==> src/rtl/fighter_core_if.sv <==
// Per-player fighter bus: action strobe and inputs from the game controller,
// fighter state back to the display and game-over logic.
interface fighter_core_if #(
  parameter int PW = 2,
  parameter int HW = 2
);
  logic          action_en;
  logic          game_over;
  logic [2:0]    my_action;
  logic [2:0]    opp_action;
  logic [PW-1:0] opp_pos;
  logic [PW-1:0] pos;
  logic [HW-1:0] health;
  logic          hit_taken;
  logic          ko;

  modport master (
    output action_en, game_over, my_action, opp_action, opp_pos,
    input  pos, health, hit_taken, ko
  );

  modport slave (
    input  action_en, game_over, my_action, opp_action, opp_pos,
    output pos, health, hit_taken, ko
  );
endinterface

==> src/rtl/fighter_core.sv <==
// Per-player fighter engine: position, health, damage, knockback and movement.
// Idle regeneration is built only when FIGHTER_REGEN_EN is defined.
module fighter_core #(
  parameter int NPOS        = 3,
  parameter int HW          = 2,
  parameter int HMAX        = 3,
  parameter int KICK_RANGE  = 2,
  parameter int PUNCH_RANGE = 1,
  parameter int KICK_DMG    = 1,
  parameter int PUNCH_DMG   = 2,
  parameter int REGEN_WAIT  = 2,
  parameter int SIDE        = 0,
  localparam int PW         = $clog2(NPOS)
) (
  input logic           clk,
  input logic           reset,
  fighter_core_if.slave bus
);

  localparam logic [2:0] ActKick   = 3'b000;
  localparam logic [2:0] ActPunch  = 3'b001;
  localparam logic [2:0] ActJump   = 3'b011;
  localparam logic [2:0] ActLeft1  = 3'b100;
  localparam logic [2:0] ActLeft2  = 3'b101;
  localparam logic [2:0] ActRight1 = 3'b110;
  localparam logic [2:0] ActRight2 = 3'b111;

  localparam logic [PW-1:0] PosReset = (SIDE == 0) ? '0 : PW'(NPOS - 1);

  logic [PW-1:0] pos_q, pos_d;
  logic [HW-1:0] health_q, health_d;
  logic          hit_q, hit_d;
  logic          armed_q, armed_d;
  logic          ko;
  logic          act;
  logic          kick_hit, punch_hit;

  assign ko  = (health_q == '0);
  assign act = bus.action_en & armed_q & ~bus.game_over & ~ko;

  // One action per strobe: re-arm only once action_en has dropped.
  always_comb begin
    armed_d = armed_q;
    if (!bus.action_en) begin
      armed_d = 1'b1;
    end else if (act) begin
      armed_d = 1'b0;
    end
  end

  // Damage resolution uses pre-action positions of both players.
  always_comb begin
    int p, o, d;
    p = int'(pos_q);
    o = int'(bus.opp_pos);
    d = (p > o) ? (p - o) : (o - p);
    kick_hit  = (bus.opp_action == ActKick) && (d <= KICK_RANGE) &&
                (bus.my_action != ActJump);
    punch_hit = (bus.opp_action == ActPunch) && (d <= PUNCH_RANGE) &&
                (bus.my_action != ActJump) && (bus.my_action != ActPunch);
  end

  always_comb begin
    int p, o, t;
    p = int'(pos_q);
    o = int'(bus.opp_pos);
    t = p;
    if (kick_hit) begin
      // Knockback is away from the opponent; on a tie, towards own back wall.
      if (o > p || (o == p && SIDE == 0)) begin
        t = (p > 0) ? p - 1 : 0;
      end else begin
        t = (p < NPOS - 1) ? p + 1 : NPOS - 1;
      end
    end else if (o != p) begin
      unique case (bus.my_action)
        ActLeft1, ActLeft2: begin
          t = p - ((bus.my_action == ActLeft2) ? 2 : 1);
          if (t < 0) t = 0;
          if (o < p && t <= o) t = o + 1;
        end
        ActRight1, ActRight2: begin
          t = p + ((bus.my_action == ActRight2) ? 2 : 1);
          if (t > NPOS - 1) t = NPOS - 1;
          if (o > p && t >= o) t = o - 1;
        end
        default: t = p;
      endcase
    end
    pos_d = act ? PW'(t) : pos_q;
  end

`ifdef FIGHTER_REGEN_EN
  localparam logic [2:0] ActAwait = 3'b010;
  localparam int         WW       = (REGEN_WAIT < 2) ? 1 : $clog2(REGEN_WAIT + 1);

  logic [WW-1:0] wait_q, wait_d;

  always_comb begin
    int h;
    h = int'(health_q);
    wait_d = wait_q;
    if (kick_hit) begin
      h = (h > KICK_DMG) ? h - KICK_DMG : 0;
    end else if (punch_hit) begin
      h = (h > PUNCH_DMG) ? h - PUNCH_DMG : 0;
    end
    if (kick_hit || punch_hit || bus.my_action != ActAwait) begin
      wait_d = '0;
    end else if (int'(wait_q) + 1 >= REGEN_WAIT) begin
      wait_d = '0;
      if (h < HMAX) h = h + 1;
    end else begin
      wait_d = wait_q + 1'b1;
    end
    if (!act) begin
      h      = int'(health_q);
      wait_d = wait_q;
    end
    health_d = HW'(h);
  end

  always_ff @(posedge clk or negedge reset) begin
    if (!reset) begin
      wait_q <= '0;
    end else begin
      wait_q <= wait_d;
    end
  end
`else
  logic unused_regen;
  assign unused_regen = (REGEN_WAIT != 0);

  always_comb begin
    int h;
    h = int'(health_q);
    if (act && kick_hit) begin
      h = (h > KICK_DMG) ? h - KICK_DMG : 0;
    end else if (act && punch_hit) begin
      h = (h > PUNCH_DMG) ? h - PUNCH_DMG : 0;
    end
    health_d = HW'(h);
  end
`endif

  assign hit_d = act & (kick_hit | punch_hit);

  always_ff @(posedge clk or negedge reset) begin
    if (!reset) begin
      pos_q    <= PosReset;
      health_q <= HW'(HMAX);
      hit_q    <= 1'b0;
      armed_q  <= 1'b1;
    end else begin
      pos_q    <= pos_d;
      health_q <= health_d;
      hit_q    <= hit_d;
      armed_q  <= armed_d;
    end
  end

  assign bus.pos       = pos_q;
  assign bus.health    = health_q;
  assign bus.hit_taken = hit_q;
  assign bus.ko        = ko;

endmodule

==> src/flat_wrapper.sv <==
// flat-port wrapper written by rule: the top's interface ports become plain ports
module fighter_core_flat 
#(
  parameter int NPOS        = 3,
  parameter int HW          = 2,
  parameter int HMAX        = 3,
  parameter int KICK_RANGE  = 2,
  parameter int PUNCH_RANGE = 1,
  parameter int KICK_DMG    = 1,
  parameter int PUNCH_DMG   = 2,
  parameter int REGEN_WAIT  = 2,
  parameter int SIDE        = 0,
  localparam int PW         = $clog2(NPOS)
)
  (clk, reset, bus_action_en, bus_game_over, bus_my_action, bus_opp_action, bus_opp_pos, bus_pos, bus_health, bus_hit_taken, bus_ko);
  fighter_core_if #(.HW(HW)) bus_i ();
  input logic clk;
  input logic reset;
  input wire logic [$bits(bus_i.action_en)-1:0] bus_action_en;
  input wire logic [$bits(bus_i.game_over)-1:0] bus_game_over;
  input wire logic [$bits(bus_i.my_action)-1:0] bus_my_action;
  input wire logic [$bits(bus_i.opp_action)-1:0] bus_opp_action;
  input wire logic [$bits(bus_i.opp_pos)-1:0] bus_opp_pos;
  output wire logic [$bits(bus_i.pos)-1:0] bus_pos;
  output wire logic [$bits(bus_i.health)-1:0] bus_health;
  output wire logic [$bits(bus_i.hit_taken)-1:0] bus_hit_taken;
  output wire logic [$bits(bus_i.ko)-1:0] bus_ko;
  assign bus_i.action_en = bus_action_en;
  assign bus_i.game_over = bus_game_over;
  assign bus_i.my_action = bus_my_action;
  assign bus_i.opp_action = bus_opp_action;
  assign bus_i.opp_pos = bus_opp_pos;
  assign bus_pos = bus_i.pos;
  assign bus_health = bus_i.health;
  assign bus_hit_taken = bus_i.hit_taken;
  assign bus_ko = bus_i.ko;
  fighter_core #(.NPOS(NPOS), .HW(HW), .HMAX(HMAX), .KICK_RANGE(KICK_RANGE), .PUNCH_RANGE(PUNCH_RANGE), .KICK_DMG(KICK_DMG), .PUNCH_DMG(PUNCH_DMG), .REGEN_WAIT(REGEN_WAIT), .SIDE(SIDE)) u_core (.clk(clk), .reset(reset), .bus(bus_i));
endmodule
==> config.mk <==
export PLATFORM = ihp-sg13g2
export DESIGN_NAME = fighter_core_flat
export DESIGN_NICKNAME = d
export VERILOG_FILES = /design/src/rtl/fighter_core_if.sv /design/src/rtl/fighter_core.sv /design/src/flat_wrapper.sv
export SDC_FILE = /design/constraint.sdc
export NUM_CORES = 1
export LEC_CHECK = 0
export BUFFER_PORTS_ARGS = -buffer_cell sg13g2_buf_2
export CAP_MARGIN = 20
export CELL_PAD_IN_SITES_DETAIL_PLACEMENT = 1
export CELL_PAD_IN_SITES_GLOBAL_PLACEMENT = 2
export CORE_AREA = 20 20 83 86
export DETAILED_ROUTE_END_ITERATION = 7
export DIE_AREA = 0 0 103 106
export PLACE_DENSITY = 0.74
export SLEW_MARGIN = 30
export SYNTH_ARGS = -nofsm -noshare
export SYNTH_HDL_FRONTEND = slang
export SYNTH_SLANG_ARGS = --single-unit
==> constraint.sdc <==
create_clock -name clk -period 1.5 [get_ports clk]
set_input_delay 0.15 -clock clk [delete_from_list [all_inputs] [get_ports clk]]
set_output_delay 0.15 -clock clk [all_outputs]
set_load 0.02 [all_outputs]
# After elaboration in Yosys (flattened, before gate mapping)

Cells that the tools add are included.

Mux-type cells: 25
Order comparisons: 13
Bitwise logic cells: 7
Reduce and logical (&&, ||, !) cells: 18
Add/subtract/negate cells: 10
Equal/unequal tests: 10

Operator list:

| operator                                                                          | number |
|---|---|
| 32-bit two-way mux                                                                | 9 |
| 3-bit by 32-bit adder with 32-bit output                                          | 1 |
| 32-bit by 3-bit >= comparator with 1-bit output                                   | 1 |
| 32-bit by 3-bit greater-than comparator with 1-bit output (second input constant) | 1 |
| 32-bit by 2-bit <= comparator with 1-bit output (second input constant)           | 1 |
| 32-bit by 3-bit <= comparator with 1-bit output                                   | 1 |
| 32-bit by 3-bit <= comparator with 1-bit output (second input constant)           | 1 |
| 32-bit by 1-bit less-than comparator with 1-bit output (second input constant)    | 1 |
| 3-bit by 32-bit subtractor with 32-bit output                                     | 1 |
| 2-bit two-way mux                                                                 | 13 |
| 3-bit == test (second input constant)                                             | 4 |
| 1-bit logical AND                                                                 | 9 |
| 2-bit by 1-bit subtractor with 2-bit output (second input constant)               | 3 |
| 2-bit by 2-bit subtractor with 3-bit output                                       | 2 |
| 2-bit by 1-bit adder with 2-bit output (second input constant)                    | 2 |
| 1-bit AND                                                                         | 4 |
| 2-bit by 1-bit greater-than comparator with 1-bit output (second input constant)  | 2 |
| 2-bit greater-than comparator                                                     | 2 |
| 2-bit one-hot mux with 2 select lines                                             | 1 |
| 2-bit nonzero test                                                                | 2 |
| 2-bit OR reduction                                                                | 2 |
| 3-bit by 1-bit == test with 1-bit output (second input constant)                  | 1 |
| 3-bit zero test                                                                   | 1 |
| 3-bit by 1-bit inequality test with 1-bit output (second input constant)          | 1 |
| 15 further kinds                                                                  | 17 |

Input bits: 12
Output and inout port bits: 6
Register bits after elaboration: 6
Word-level logic and storage cells: 87

# Logic depth before layout (Yosys ltp)

Gate-level depths: netlist of run 1.

Depth in word-level cells: 14
Gate-level depth with buffers: 8

# Worst setup path before layout of run 1

OpenSTA, ideal clock, no wires.

Path kind: register to register
Start point: reg u_core.pos_q[0] (netlist: u_core.bus.pos[0])
End point: reg u_core.pos_q[1] (netlist: u_core.bus.pos[1])
Setup slack: 0.423 ns
Clock period less this slack: 1.077 ns
Data arrival time: 0.958 ns
Data required time: 1.381 ns
Path buffers: 2
Cell stages (with the launch flop): 9
Library setup time: 0.119 ns
Cells stage by stage: dfrbpq_1 > buf_8 > nor2b_2 > nand3b_1 > nand3b_1 > buf_4 > a21oi_2 > mux2_1 > a21o_1

Word-level cells in the longest chain between the ends: 12
Elaborated cells between the ends (all ways): 43
Classes of those cells: 6 x add/sub; 10 x order compare; 2 x eq/ne; 17 x mux; 8 x reduce/logical

Ends and longest elaborated chain:

| element                                                                                                                             | RTL line                               | source |
|---|---|---|
| from (decl)                                                                                                                         | fighter_core.sv:30                     | `logic [PW-1:0] pos_q, pos_d;` |
| from (signal assigned)                                                                                                              | fighter_core.sv:150                    | `pos_q <= PosReset;` |
| from (signal assigned)                                                                                                              | fighter_core.sv:155                    | `pos_q <= pos_d;` |
| 3-bit by 32-bit adder with 32-bit output or 3-bit by 32-bit subtractor with 32-bit output (tied branches)                           | fighter_core.sv:83, fighter_core.sv:78 |  |
| 32-bit by 3-bit greater-than comparator with 1-bit output or 32-bit by 1-bit less-than comparator with 1-bit output (tied branches) | fighter_core.sv:84, fighter_core.sv:79 |  |
| 32-bit two-way mux (on tied branches)                                                                                               | fighter_core.sv:84, fighter_core.sv:79 |  |
| 32-bit two-way mux                                                                                                                  | fighter_core.sv:76                     | `unique case (bus.my_action)` |
| 32-bit two-way mux                                                                                                                  | fighter_core.sv:75                     | `end else if (o != p) begin` |
| 32-bit two-way mux                                                                                                                  | fighter_core.sv:68                     | `if (kick_hit) begin` |
| 32-bit by 3-bit >= comparator with 1-bit output or 32-bit by 3-bit <= comparator with 1-bit output (tied branches)                  | fighter_core.sv:85, fighter_core.sv:80 |  |
| 1-bit logical AND (on tied branches)                                                                                                | fighter_core.sv:85, fighter_core.sv:80 |  |
| 2-bit two-way mux (on tied branches)                                                                                                | fighter_core.sv:85, fighter_core.sv:80 |  |
| 2-bit one-hot mux with 2 select lines                                                                                               | fighter_core.sv:76                     |  |
| 2-bit two-way mux                                                                                                                   | fighter_core.sv:75                     |  |
| 2-bit two-way mux                                                                                                                   | fighter_core.sv:68                     |  |

Several ways; a longest one is shown, not always the timed one. The select of a mux whose other input is x is not followed.
A chain may end at the register's enable or synchronous reset.

# Worst setup path in the final report of run 1

Start point: reg u_core.pos_q[1] (netlist: u_core.bus.pos[1])
End point: reg u_core.pos_q[1] (netlist: u_core.bus.pos[1])

The elaborated chain is that of the path after synthesis.

==> results.yml, run 1 <==
grt:
  grt_usage_pct: 3.36
  grt_pass1_vias: 645
  grt_max_degree: 9
  overflow: 0
  antenna_found_initial: 0
  grt_first_pass_wirelength_microns: 3970
power_and_ir_drop:
  p_leak_nw: 149
  vdd_drop_max_mv: 5.02
  p_per_area_nw_per_um2: 574
  total_power_mw: 0.720
sta:
  slew_violations: 0
  setup_slack_ns: 0.265
  maxSlewHeadroom_pct: 89.8
  tns_ns: 0
  fin_skew_ns: 0.00204
  drv_fanout: 0
  report.final.hold_viol_count: 0
  fmax_mhz: 809
  worstMarginPinSlew_ns: 0.255
  fin_crit_ns: 1.24
  grt_setup_unrepaired: "no"
  finalCritPeriodShare_pct: 82.4
  setup_viol: 0
  hold_slack_ns: 0.164
yosys:
  syn_nets: 98
  synth_top_area_cell: "dfrbpq_1"
  syn_area_sq_um: 1150
  syn_inst: 86
  yosysTopAreaCellShare_pct: 25.6
  ys_ff_latch: 6
  seq_area_frac_synth_pct: 25.6
  ys_top_cells_by_area: "dfrbpq_1 26%, a21o_1 6.6%, nor2_1 6.3%, a21oi_1 5.5%, o21ai_1 5.5%"
  yosysWarningCount: 1
  ys_types: 26
  synth.avg_cell_area_sq_um: 13.4
cts:
  clock_path_buffers: 2
  htreeDepth: 1
  cts_tree: "built"
  cts_hold_buffers: 0
  cts_root_buf: "buf_2"
  cts_setup_buffers: 0
  cts.repair.resized: 0
  clk_pin_slew_worst_paths_ns: 0.03
  insertion_delay_ns: 0.14
  cts_num_sinks: 6
  cts_made_buffers: 3
finish:
  n_antenna_cell: 0
  layout-area-overhead-vs-synth_pct: 8.99
  nNetsFinal: 121
  final_util_pct: 33.2
  layout-drive-gt1-share_pct: 21.5
critical_path:
  regToRegStartpoint: "u_core.bus.pos[1]$_DFFE_PN0P_"
  critPathBufInv: 1
  critical_path.top_delay_family: "compound AO/OA/AOI/OAI gates"
  critPathArrivalTime_ns: 1.26
  cp_slowest_cell: "dfrbpq_1"
  crit_path_start_kind: "register"
  cp-end-kind: "register"
  reg2reg_depth: 6
  path_cells: "buf_1, xor2_1, o21ai_1, a21oi_2, mux2_1, a21o_1"
  cp_max_fo: 8
  crit_type: "reg -> reg"
  r2r_slack_ns: 0.26
  timing.rr.end: "u_core.bus.pos[1]$_DFFE_PN0P_"
  slowest_delay_ns: 0.25
  crit_required_ns: 1.53
route:
  drt-pass1-iter-count: 4
  ant_nets: 0
  wl_per_cell_microns: 23.0
  metal3WireLength_microns: 1070
  metal2_length_microns: 1380
  wl_metal4_microns: 3
  route.detailed.drc: 0
  viasPerCell: 5.90
  drtIter0Drc: 53
  wl_microns: 2460
  vias: 631
floorplan:
  io_pins: 18
  coreArea_sq_um: 3770
  rows: 16
  die-area_sq_um: 10900
  fp.dieH_microns: 106
  fp.dieW_microns: 103
  initial_utilization_pct: 30.5
  num_tap_cells: 0
placed_design:
  pre_cts_slack_ns: 0.225
  dp_hpwl_microns: 2080
  routabilityCongestion: 0.498
  place.port_buffers: 17
worst_hold_path:
  worst_hold_path_type: "in -> reg"
  worstHoldEndpoint: "u_core.armed_q$_DFFE_PN1P_"
  min_path_cells: 3
  min_from: "bus_action_en"
job:
  drv_cap: 0
status:
  outcome: "finished clean"
## per-layer routing
layer / global-route usage (%) / vias to the layer above / share of wire [%]
Metal1: - / 344 / -
Metal2: 9.01 / 285 / 56
Metal3: 5.04 / 2 / 44
Metal4: 0 / 0 / 0.12
Metal5: 0 / - / 0
## metrics by stage
stage,instance area (sq um),cells
floorplan,1150,86
global placement,1230,104
detailed placement,1230,104
CTS,1250,107
global route,1250,107
finish,1250,107
## state kept, by name (all words and copies together), names as in the netlist
signal / count
u_core.bus.hit_taken: 1
u_core.bus.pos: 2
u_core.armed_q: 1
u_core.bus.health: 2
## tightest hold or removal path: stages
cell	delay, ns
buf_2	0.06
o21ai_1	0.04
inv_1	0.02
## cell usage in the layout (no fill, tap or decap)
cell,count
a21o_1,6
a21oi_1,7
nor2b_1,3
nand3_1,1
buf_2,20
nand3b_1,3
nand2b_1,2
nand2_1,5
xnor2_1,1
nor3_1,3
o21ai_1,7
or3_1,1
inv_1,7
xor2_1,2
nor2b_2,2
nor2_1,10
and3_1,1
a21oi_2,1
mux2_1,2
a221oi_1,2
nand4_1,2
buf_1,6
dfrbpq_1,6
and2_1,4
a22oi_1,3
## logic make-up after synthesis
logic type | Yosys count | share of synthesized area [%]
simple gates | 37 | 29.3
mux | 2 | 3.15
compound gates | 26 | 24.3
buf+inv | 12 | 13.9
xor+xnor | 3 | 3.79
flops | 6 | 25.6
## cell type report
cell class / count / area [sq um]
multi-input cells: 68 / 697
inverters: 7 / 38.1
repair buffers: 23 / 198
flip-flops and latches: 6 / 294
clock buffers: 3 / 27.2
fillers: 310 / 2520
## worst max-delay path by stage
stage | slack [ns] | startpoint | depth (start not counted) | to
floorplan | 0.42 | u_core.bus.pos[0]$_DFFE_PN0P_ | 8 | u_core.bus.pos[1]$_DFFE_PN0P_
global route | 0.14 | u_core.bus.pos[0]$_DFFE_PN0P_ | 7 | u_core.bus.health[1]$_DFFE_PN1P_
finish | 0.26 | u_core.bus.pos[1]$_DFFE_PN0P_ | 6 | u_core.bus.pos[1]$_DFFE_PN0P_
global placement | 0.26 | bus_opp_action[1] | 7 | u_core.bus.pos[1]$_DFFE_PN0P_
CTS | 0.26 | u_core.bus.pos[0]$_DFFE_PN0P_ | 7 | u_core.bus.health[1]$_DFFE_PN1P_
detailed placement | 0.22 | bus_my_action[0] | 7 | u_core.bus.pos[1]$_DFFE_PN0P_
## Yosys cell counts
cell type and number:
and2_1 4, a21oi_2 1, nand3_1 1, and3_1 1, a22oi_1 3, nand2b_1 2
dfrbpq_1 6, nor2b_1 3, a21o_1 6, inv_1 7, xnor2_1 1, mux2_1 2
buf_4 2, nand4_1 2, nand2_1 5, o21ai_1 7, or3_1 1, xor2_1 2
buf_16 1, nor2b_2 2, nor3_1 3, a21oi_1 7, buf_8 2, nand3b_1 3
a221oi_1 2, nor2_1 10
## where the power goes
group          total (mW)  internal (mW)  switching, mW
Combinational       0.342          0.149          0.193
Sequential          0.305          0.279         0.0269
Clock              0.0725         0.0392         0.0332
Total               0.720          0.466          0.254
No activity file was read; power rests on OpenSTA's default activity.
==> run 2: changes to the inputs <==
==> constraint.sdc (replaced) <==
create_clock -name clk -period 1.2 [get_ports clk]
set_input_delay 0.12 -clock clk [delete_from_list [all_inputs] [get_ports clk]]
set_output_delay 0.12 -clock clk [all_outputs]
set_load 0.02 [all_outputs]
==> run 2 against run 1 <==
Compared with the run above: count of clock-buffer cells in the layout is the same; sequential share of layout area shrank 0.99 points; final cell count grew 6.5%; global-route usage grew 0.13 points; clock skew grew 0.00057 ns; combinational power grew 30%; clock power grew 24%; critical path depth is the same; wire length grew 7.6%; non-clock buffer count grew 7.
==> results.yml, run 2 (synthesis results as in run 1) <==
critical_path:
  crit_start: "u_core.bus.health[1]$_DFFE_PN1P_"
  regToRegStartpoint: "u_core.bus.health[1]$_DFFE_PN1P_"
  crit_end: "u_core.bus.pos[1]$_DFFE_PN0P_"
  crit_type: "reg -> reg"
  timing.rr.end: "u_core.bus.pos[1]$_DFFE_PN0P_"
  crit_required_ns: 1.23
  reg2reg_depth: 6
  cp-end-kind: "register"
  critPathArrivalTime_ns: 1.11
  crit_path_start_kind: "register"
  r2r_slack_ns: 0.12
  cp_max_fo: 4
grt:
  antenna_found_initial: 0
  grt_first_pass_wirelength_microns: 4310
  overflow: 0
  grt_max_degree: 9
  grt_usage_pct: 3.49
  grt_pass1_vias: 719
floorplan:
  rows: 16
  coreArea_sq_um: 3770
  num_tap_cells: 0
  die-area_sq_um: 10900
  fp.dieW_microns: 103
  initial_utilization_pct: 30.5
  io_pins: 18
  fp.dieH_microns: 106
finish:
  final_util_pct: 34.9
  layout-drive-gt1-share_pct: 23.7
  layout.cells.non_filler: 114
  final_cell_mix: "22 x buf_2, 10 x nor2_1, 10 x buf_1"
  layout-area-overhead-vs-synth_pct: 14.5
  n_antenna_cell: 0
  finalInstanceArea_sq_um: 1320
  nNetsFinal: 128
  final_common_cell: "buf_2"
placed_design:
  dp_hpwl_microns: 2200
  routabilityCongestion: 0.498
  place_area_sq_um: 1270
  dp.cells: 110
  place.port_buffers: 17
  pre_cts_slack_ns: -0.0358
cts:
  htreeDepth: 1
  cts_tree: "built"
  cts_num_sinks: 6
  cts_root_buf: "buf_2"
  insertion_delay_ns: 0.14
  cts_made_buffers: 3
  clk_pin_slew_worst_paths_ns: 0.04
  cts_hold_buffers: 0
  clock_path_buffers: 2
route:
  drtIter0Drc: 37
  route.detailed.drc: 0
  vias: 671
  ant_nets: 0
  drt-pass1-iter-count: 4
  viasPerCell: 5.89
  wl_microns: 2640
  wl_per_cell_microns: 23.2
sta:
  setup_viol: 0
  fmax_mhz: 923
  fin_skew_ns: 0.00261
  worstMarginPinSlew_ns: 0.163
  report.final.hold_viol_count: 0
  maxSlewHeadroom_pct: 93.5
  finalCritPeriodShare_pct: 90.2
  setup_slack_ns: 0.117
  grt_setup_unrepaired: "no"
  drv_fanout: 0
  fin_crit_ns: 1.08
  slew_violations: 0
power_and_ir_drop:
  total_power_mw: 0.930
  p_per_area_nw_per_um2: 706
  p_leak_nw: 145
  vdd_drop_max_mv: 3.57
status:
  outcome: "finished clean"
job:
  drv_cap: 0
worst_hold_path:
  worst_hold_path_type: "in -> reg"
run 2: cell count changes in the layout (fill, tap and decap cells not counted):
cell	previous run	this run
buf_1	6	10
buf_2	20	22
dfrbpq_2	0	1
buf_4	0	1
dfrbpq_1	6	5
run 2: worst min path at each step:
| stage | from | cells after the start | slack [ns] | to |
|---|---|---|---|---|
| global route | bus_action_en | 3 | 0.13 | u_core.armed_q$_DFFE_PN1P_ |
| CTS | bus_action_en | 3 | 0.13 | u_core.armed_q$_DFFE_PN1P_ |
| finish | bus_action_en | 3 | 0.14 | u_core.armed_q$_DFFE_PN1P_ |
| global placement | bus_action_en | 3 | 0.28 | u_core.armed_q$_DFFE_PN1P_ |
| floorplan | bus_action_en | 2 | 0.20 | u_core.armed_q$_DFFE_PN1P_ |
| detailed placement | bus_action_en | 3 | 0.28 | u_core.armed_q$_DFFE_PN1P_ |
run 2: where the power goes:
group	switching, mW	total [mW]	internal (mW)
clock	0.0405	0.0896	0.0489
combinational	0.245	0.446	0.200
sequential	0.0428	0.395	0.352
total	0.329	0.930	0.601
run 2: metal layers:
metal,part of all wire (%),vias to the layer above,wire (microns),global-route usage [%]
Metal5,0,-,0,0
Metal4,0.53,0,14,0
Metal3,42,4,1120,5.33
Metal2,57,311,1510,9.20
Metal1,-,356,-,-
run 2: layout make-up:
| cell class | count | area [sq um] |
|---|---|---|
| Multi-Input combinational cell | 68 | 697 |
| Timing Repair Buffer | 30 | 259 |
| Sequential cell | 6 | 296 |
| Inverter | 7 | 38.1 |
| Clock buffer | 3 | 27.2 |
| Fill cell | 308 | 2460 |
run 2: what timing repair did:
action                                 4_1_cts  5_1_grt
endpoints found under the hold margin        0        0
resized for setup                            0        2
setup endpoints to repair                    0        4
setup buffers                                0        1
run 2: critical path, stage by stage, from the launching register on:
cell and delay, ns:
dfrbpq_1 0.20, and2_1 0.09, nor2_1 0.09, nand3b_1 0.19, a21oi_2 0.12, mux2_1 0.18, a21o_1 0.10
run 2: through the flow:
stage	hold WS [ns]	setup TNS [ns]
4_1_cts	0.134	0
5_1_grt	0.131	0
3_5_place_dp	0.281	-0.0381
6_report	0.136	0
3_3_place_gp	0.275	0
2_1_floorplan	0.205	0
==> run 3: changes to the inputs <==
--- a/config.mk
+++ b/config.mk
@@ -13,6 +13,7 @@
 export DETAILED_ROUTE_END_ITERATION = 7
 export DIE_AREA = 0 0 103 106
 export PLACE_DENSITY = 0.74
+export SETUP_SLACK_MARGIN = 0.15
 export SLEW_MARGIN = 30
 export SYNTH_ARGS = -nofsm -noshare
 export SYNTH_HDL_FRONTEND = slang
==> run 3 against run 2 <==
Compared with the run above: register-to-register slack improved by 0.05 ns; clock power grew 18%; wire length up 0.64%; final cell count up 5.3%; power up 6.4%.
==> results.yml, run 3 (synthesis results as in run 1) <==
critical_path:
  critPathArrivalTime_ns: 1.06
  regToRegStartpoint: "u_core.bus.pos[0]$_DFFE_PN0P_"
  timing.rr.end: "u_core.bus.pos[1]$_DFFE_PN0P_"
  cp_max_fo: 6
  crit_type: "reg -> reg"
  crit_required_ns: 1.23
  path_cells: "buf_4, xor2_1, o21ai_1, a21oi_2, mux2_1, a21o_1"
  cp-end-kind: "register"
  crit_path_start_kind: "register"
  cp_slowest_cell: "dfrbpq_2"
  r2r_slack_ns: 0.17
  crit_start: "u_core.bus.pos[0]$_DFFE_PN0P_"
  reg2reg_depth: 6
  slowest_delay_ns: 0.21
sta:
  setup_viol: 0
  report.final.hold_viol_count: 0
  grt_setup_unrepaired: "yes"
  fmax_mhz: 972
  finalCritPeriodShare_pct: 85.8
  drv_fanout: 0
  maxSlewHeadroom_pct: 93.1
  fin_crit_ns: 1.03
  slew_violations: 0
  fin_skew_ns: 0.00973
  worstMarginPinSlew_ns: 0.173
finish:
  final_cell_mix: "21 x buf_2, 15 x buf_1, 9 x nor2_1"
  final_util_pct: 36.8
  layout-drive-gt1-share_pct: 28.3
  final_common_cell: "buf_2"
  layout-area-overhead-vs-synth_pct: 20.8
  layout.cells.non_filler: 120
  n_antenna_cell: 0
  seqCellArea_sq_um: 299
  multi_input_area_sq_um: 709
  fillers: 297
  nNetsFinal: 133
floorplan:
  initial_utilization_pct: 30.5
  coreArea_sq_um: 3770
  fp.dieW_microns: 103
  die-area_sq_um: 10900
  rows: 16
  fp.dieH_microns: 106
  num_tap_cells: 0
  io_pins: 18
route:
  wl_microns: 2660
  route.detailed.drc: 0
  metal2_length_microns: 1530
  dr.max_layer_used: "Metal4"
  ant_nets: 0
  wl_metal4_microns: 30
  drtIter0Drc: 36
  wl_per_cell_microns: 22.2
  vias: 683
  drt-pass1-iter-count: 4
  metal3WireLength_microns: 1100
  viasPerCell: 5.69
grt:
  overflow: 0
  antenna_found_initial: 0
  grt_max_degree: 8
  grt_first_pass_wirelength_microns: 4490
  grt_usage_pct: 3.65
  grt_pass1_vias: 746
placed_design:
  dp_hpwl_microns: 2130
  place.port_buffers: 17
  routabilityCongestion: 0.487
  dp.cells: 106
worst_hold_path:
  min_from: "bus_action_en"
  worstHoldEndpoint: "u_core.armed_q$_DFFE_PN1P_"
  min_path_cells: 3
  worst_hold_path_type: "in -> reg"
cts:
  clk_pin_slew_worst_paths_ns: 0.03
  cts_tree: "built"
  insertion_delay_ns: 0.15
  htreeDepth: 1
  cts_num_sinks: 6
  cts_made_buffers: 3
  clock_path_buffers: 2
  cts_root_buf: "buf_2"
  cts_hold_buffers: 0
power_and_ir_drop:
  vdd_drop_max_mv: 2.53
  p_leak_nw: 142
  p_per_area_nw_per_um2: 712
status:
  outcome: "finished clean"
job:
  drv_cap: 0
-- run 3: final cells by class --
class	count	share of cell area, %
flip-flops and latches	6	21.5
repair buffers	35	22.2
clock buffers	4	2.48
multi-input cells	68	51.0
inverters	7	2.74
-- run 3: power breakdown --
part / total, mW / switching [mW] / internal [mW]
Sequential: 0.390 / 0.0344 / 0.355
Combinational: 0.493 / 0.261 / 0.232
Clock: 0.106 / 0.0478 / 0.0584
-- run 3: how the worst max path moves through the flow --
stage | slack (ns) | endpoint | depth (start not counted)
2_1_floorplan | 0.17 | u_core.bus.pos[1]$_DFFE_PN0P_ | 7
3_3_place_gp | 0.02 | u_core.bus.pos[1]$_DFFE_PN0P_ | 7
3_5_place_dp | -0.02 | u_core.bus.pos[1]$_DFFE_PN0P_ | 7
4_1_cts | 0.15 | u_core.bus.pos[0]$_DFFE_PN0P_ | 8
5_1_grt | 0.09 | u_core.bus.pos[0]$_DFFE_PN0P_ | 8
6_report | 0.17 | u_core.bus.pos[1]$_DFFE_PN0P_ | 6
-- run 3: stage by stage --
step / hold WS [ns] / area (sq um) / setup slack [ns] / setup TNS [ns] / total power, mW
after floorplan: 0.205 / 1150 / 0.167 / 0 / 0.718
after global placement: 0.275 / 1250 / 0.0209 / 0 / 0.819
after detailed placement: 0.282 / 1250 / -0.0200 / -0.0200 / 0.825
after CTS: 0.128 / 1340 / 0.150 / 0 / 0.964
after global routing: 0.126 / 1390 / 0.0857 / 0 / 1.07
final: 0.130 / 1390 / 0.171 / 0 / 0.989
-- run 3: timing repair --
item | in CTS | in global routing
setup buffers | 5 | 5
resized for setup | 3 | 5
endpoints found under the setup margin | 4 | 4
pin swaps | 1 | 4
-- run 3: worst max-delay path, delay by kind of cell (launching register included) --
family / cells / cell delay, ns
multiplexers: 1 / 0.18
buffers and inverters: 1 / 0.12
flip-flops: 1 / 0.21
XOR/XNOR: 1 / 0.11
AO/OA/AOI/OAI: 3 / 0.29
-- run 3: layer usage --
metal / global-route usage, % / up-vias
Metal1: - / 369
Metal2: 9.79 / 303
Metal3: 5.46 / 11
Metal4: 0 / 0
Metal5: 0 / -
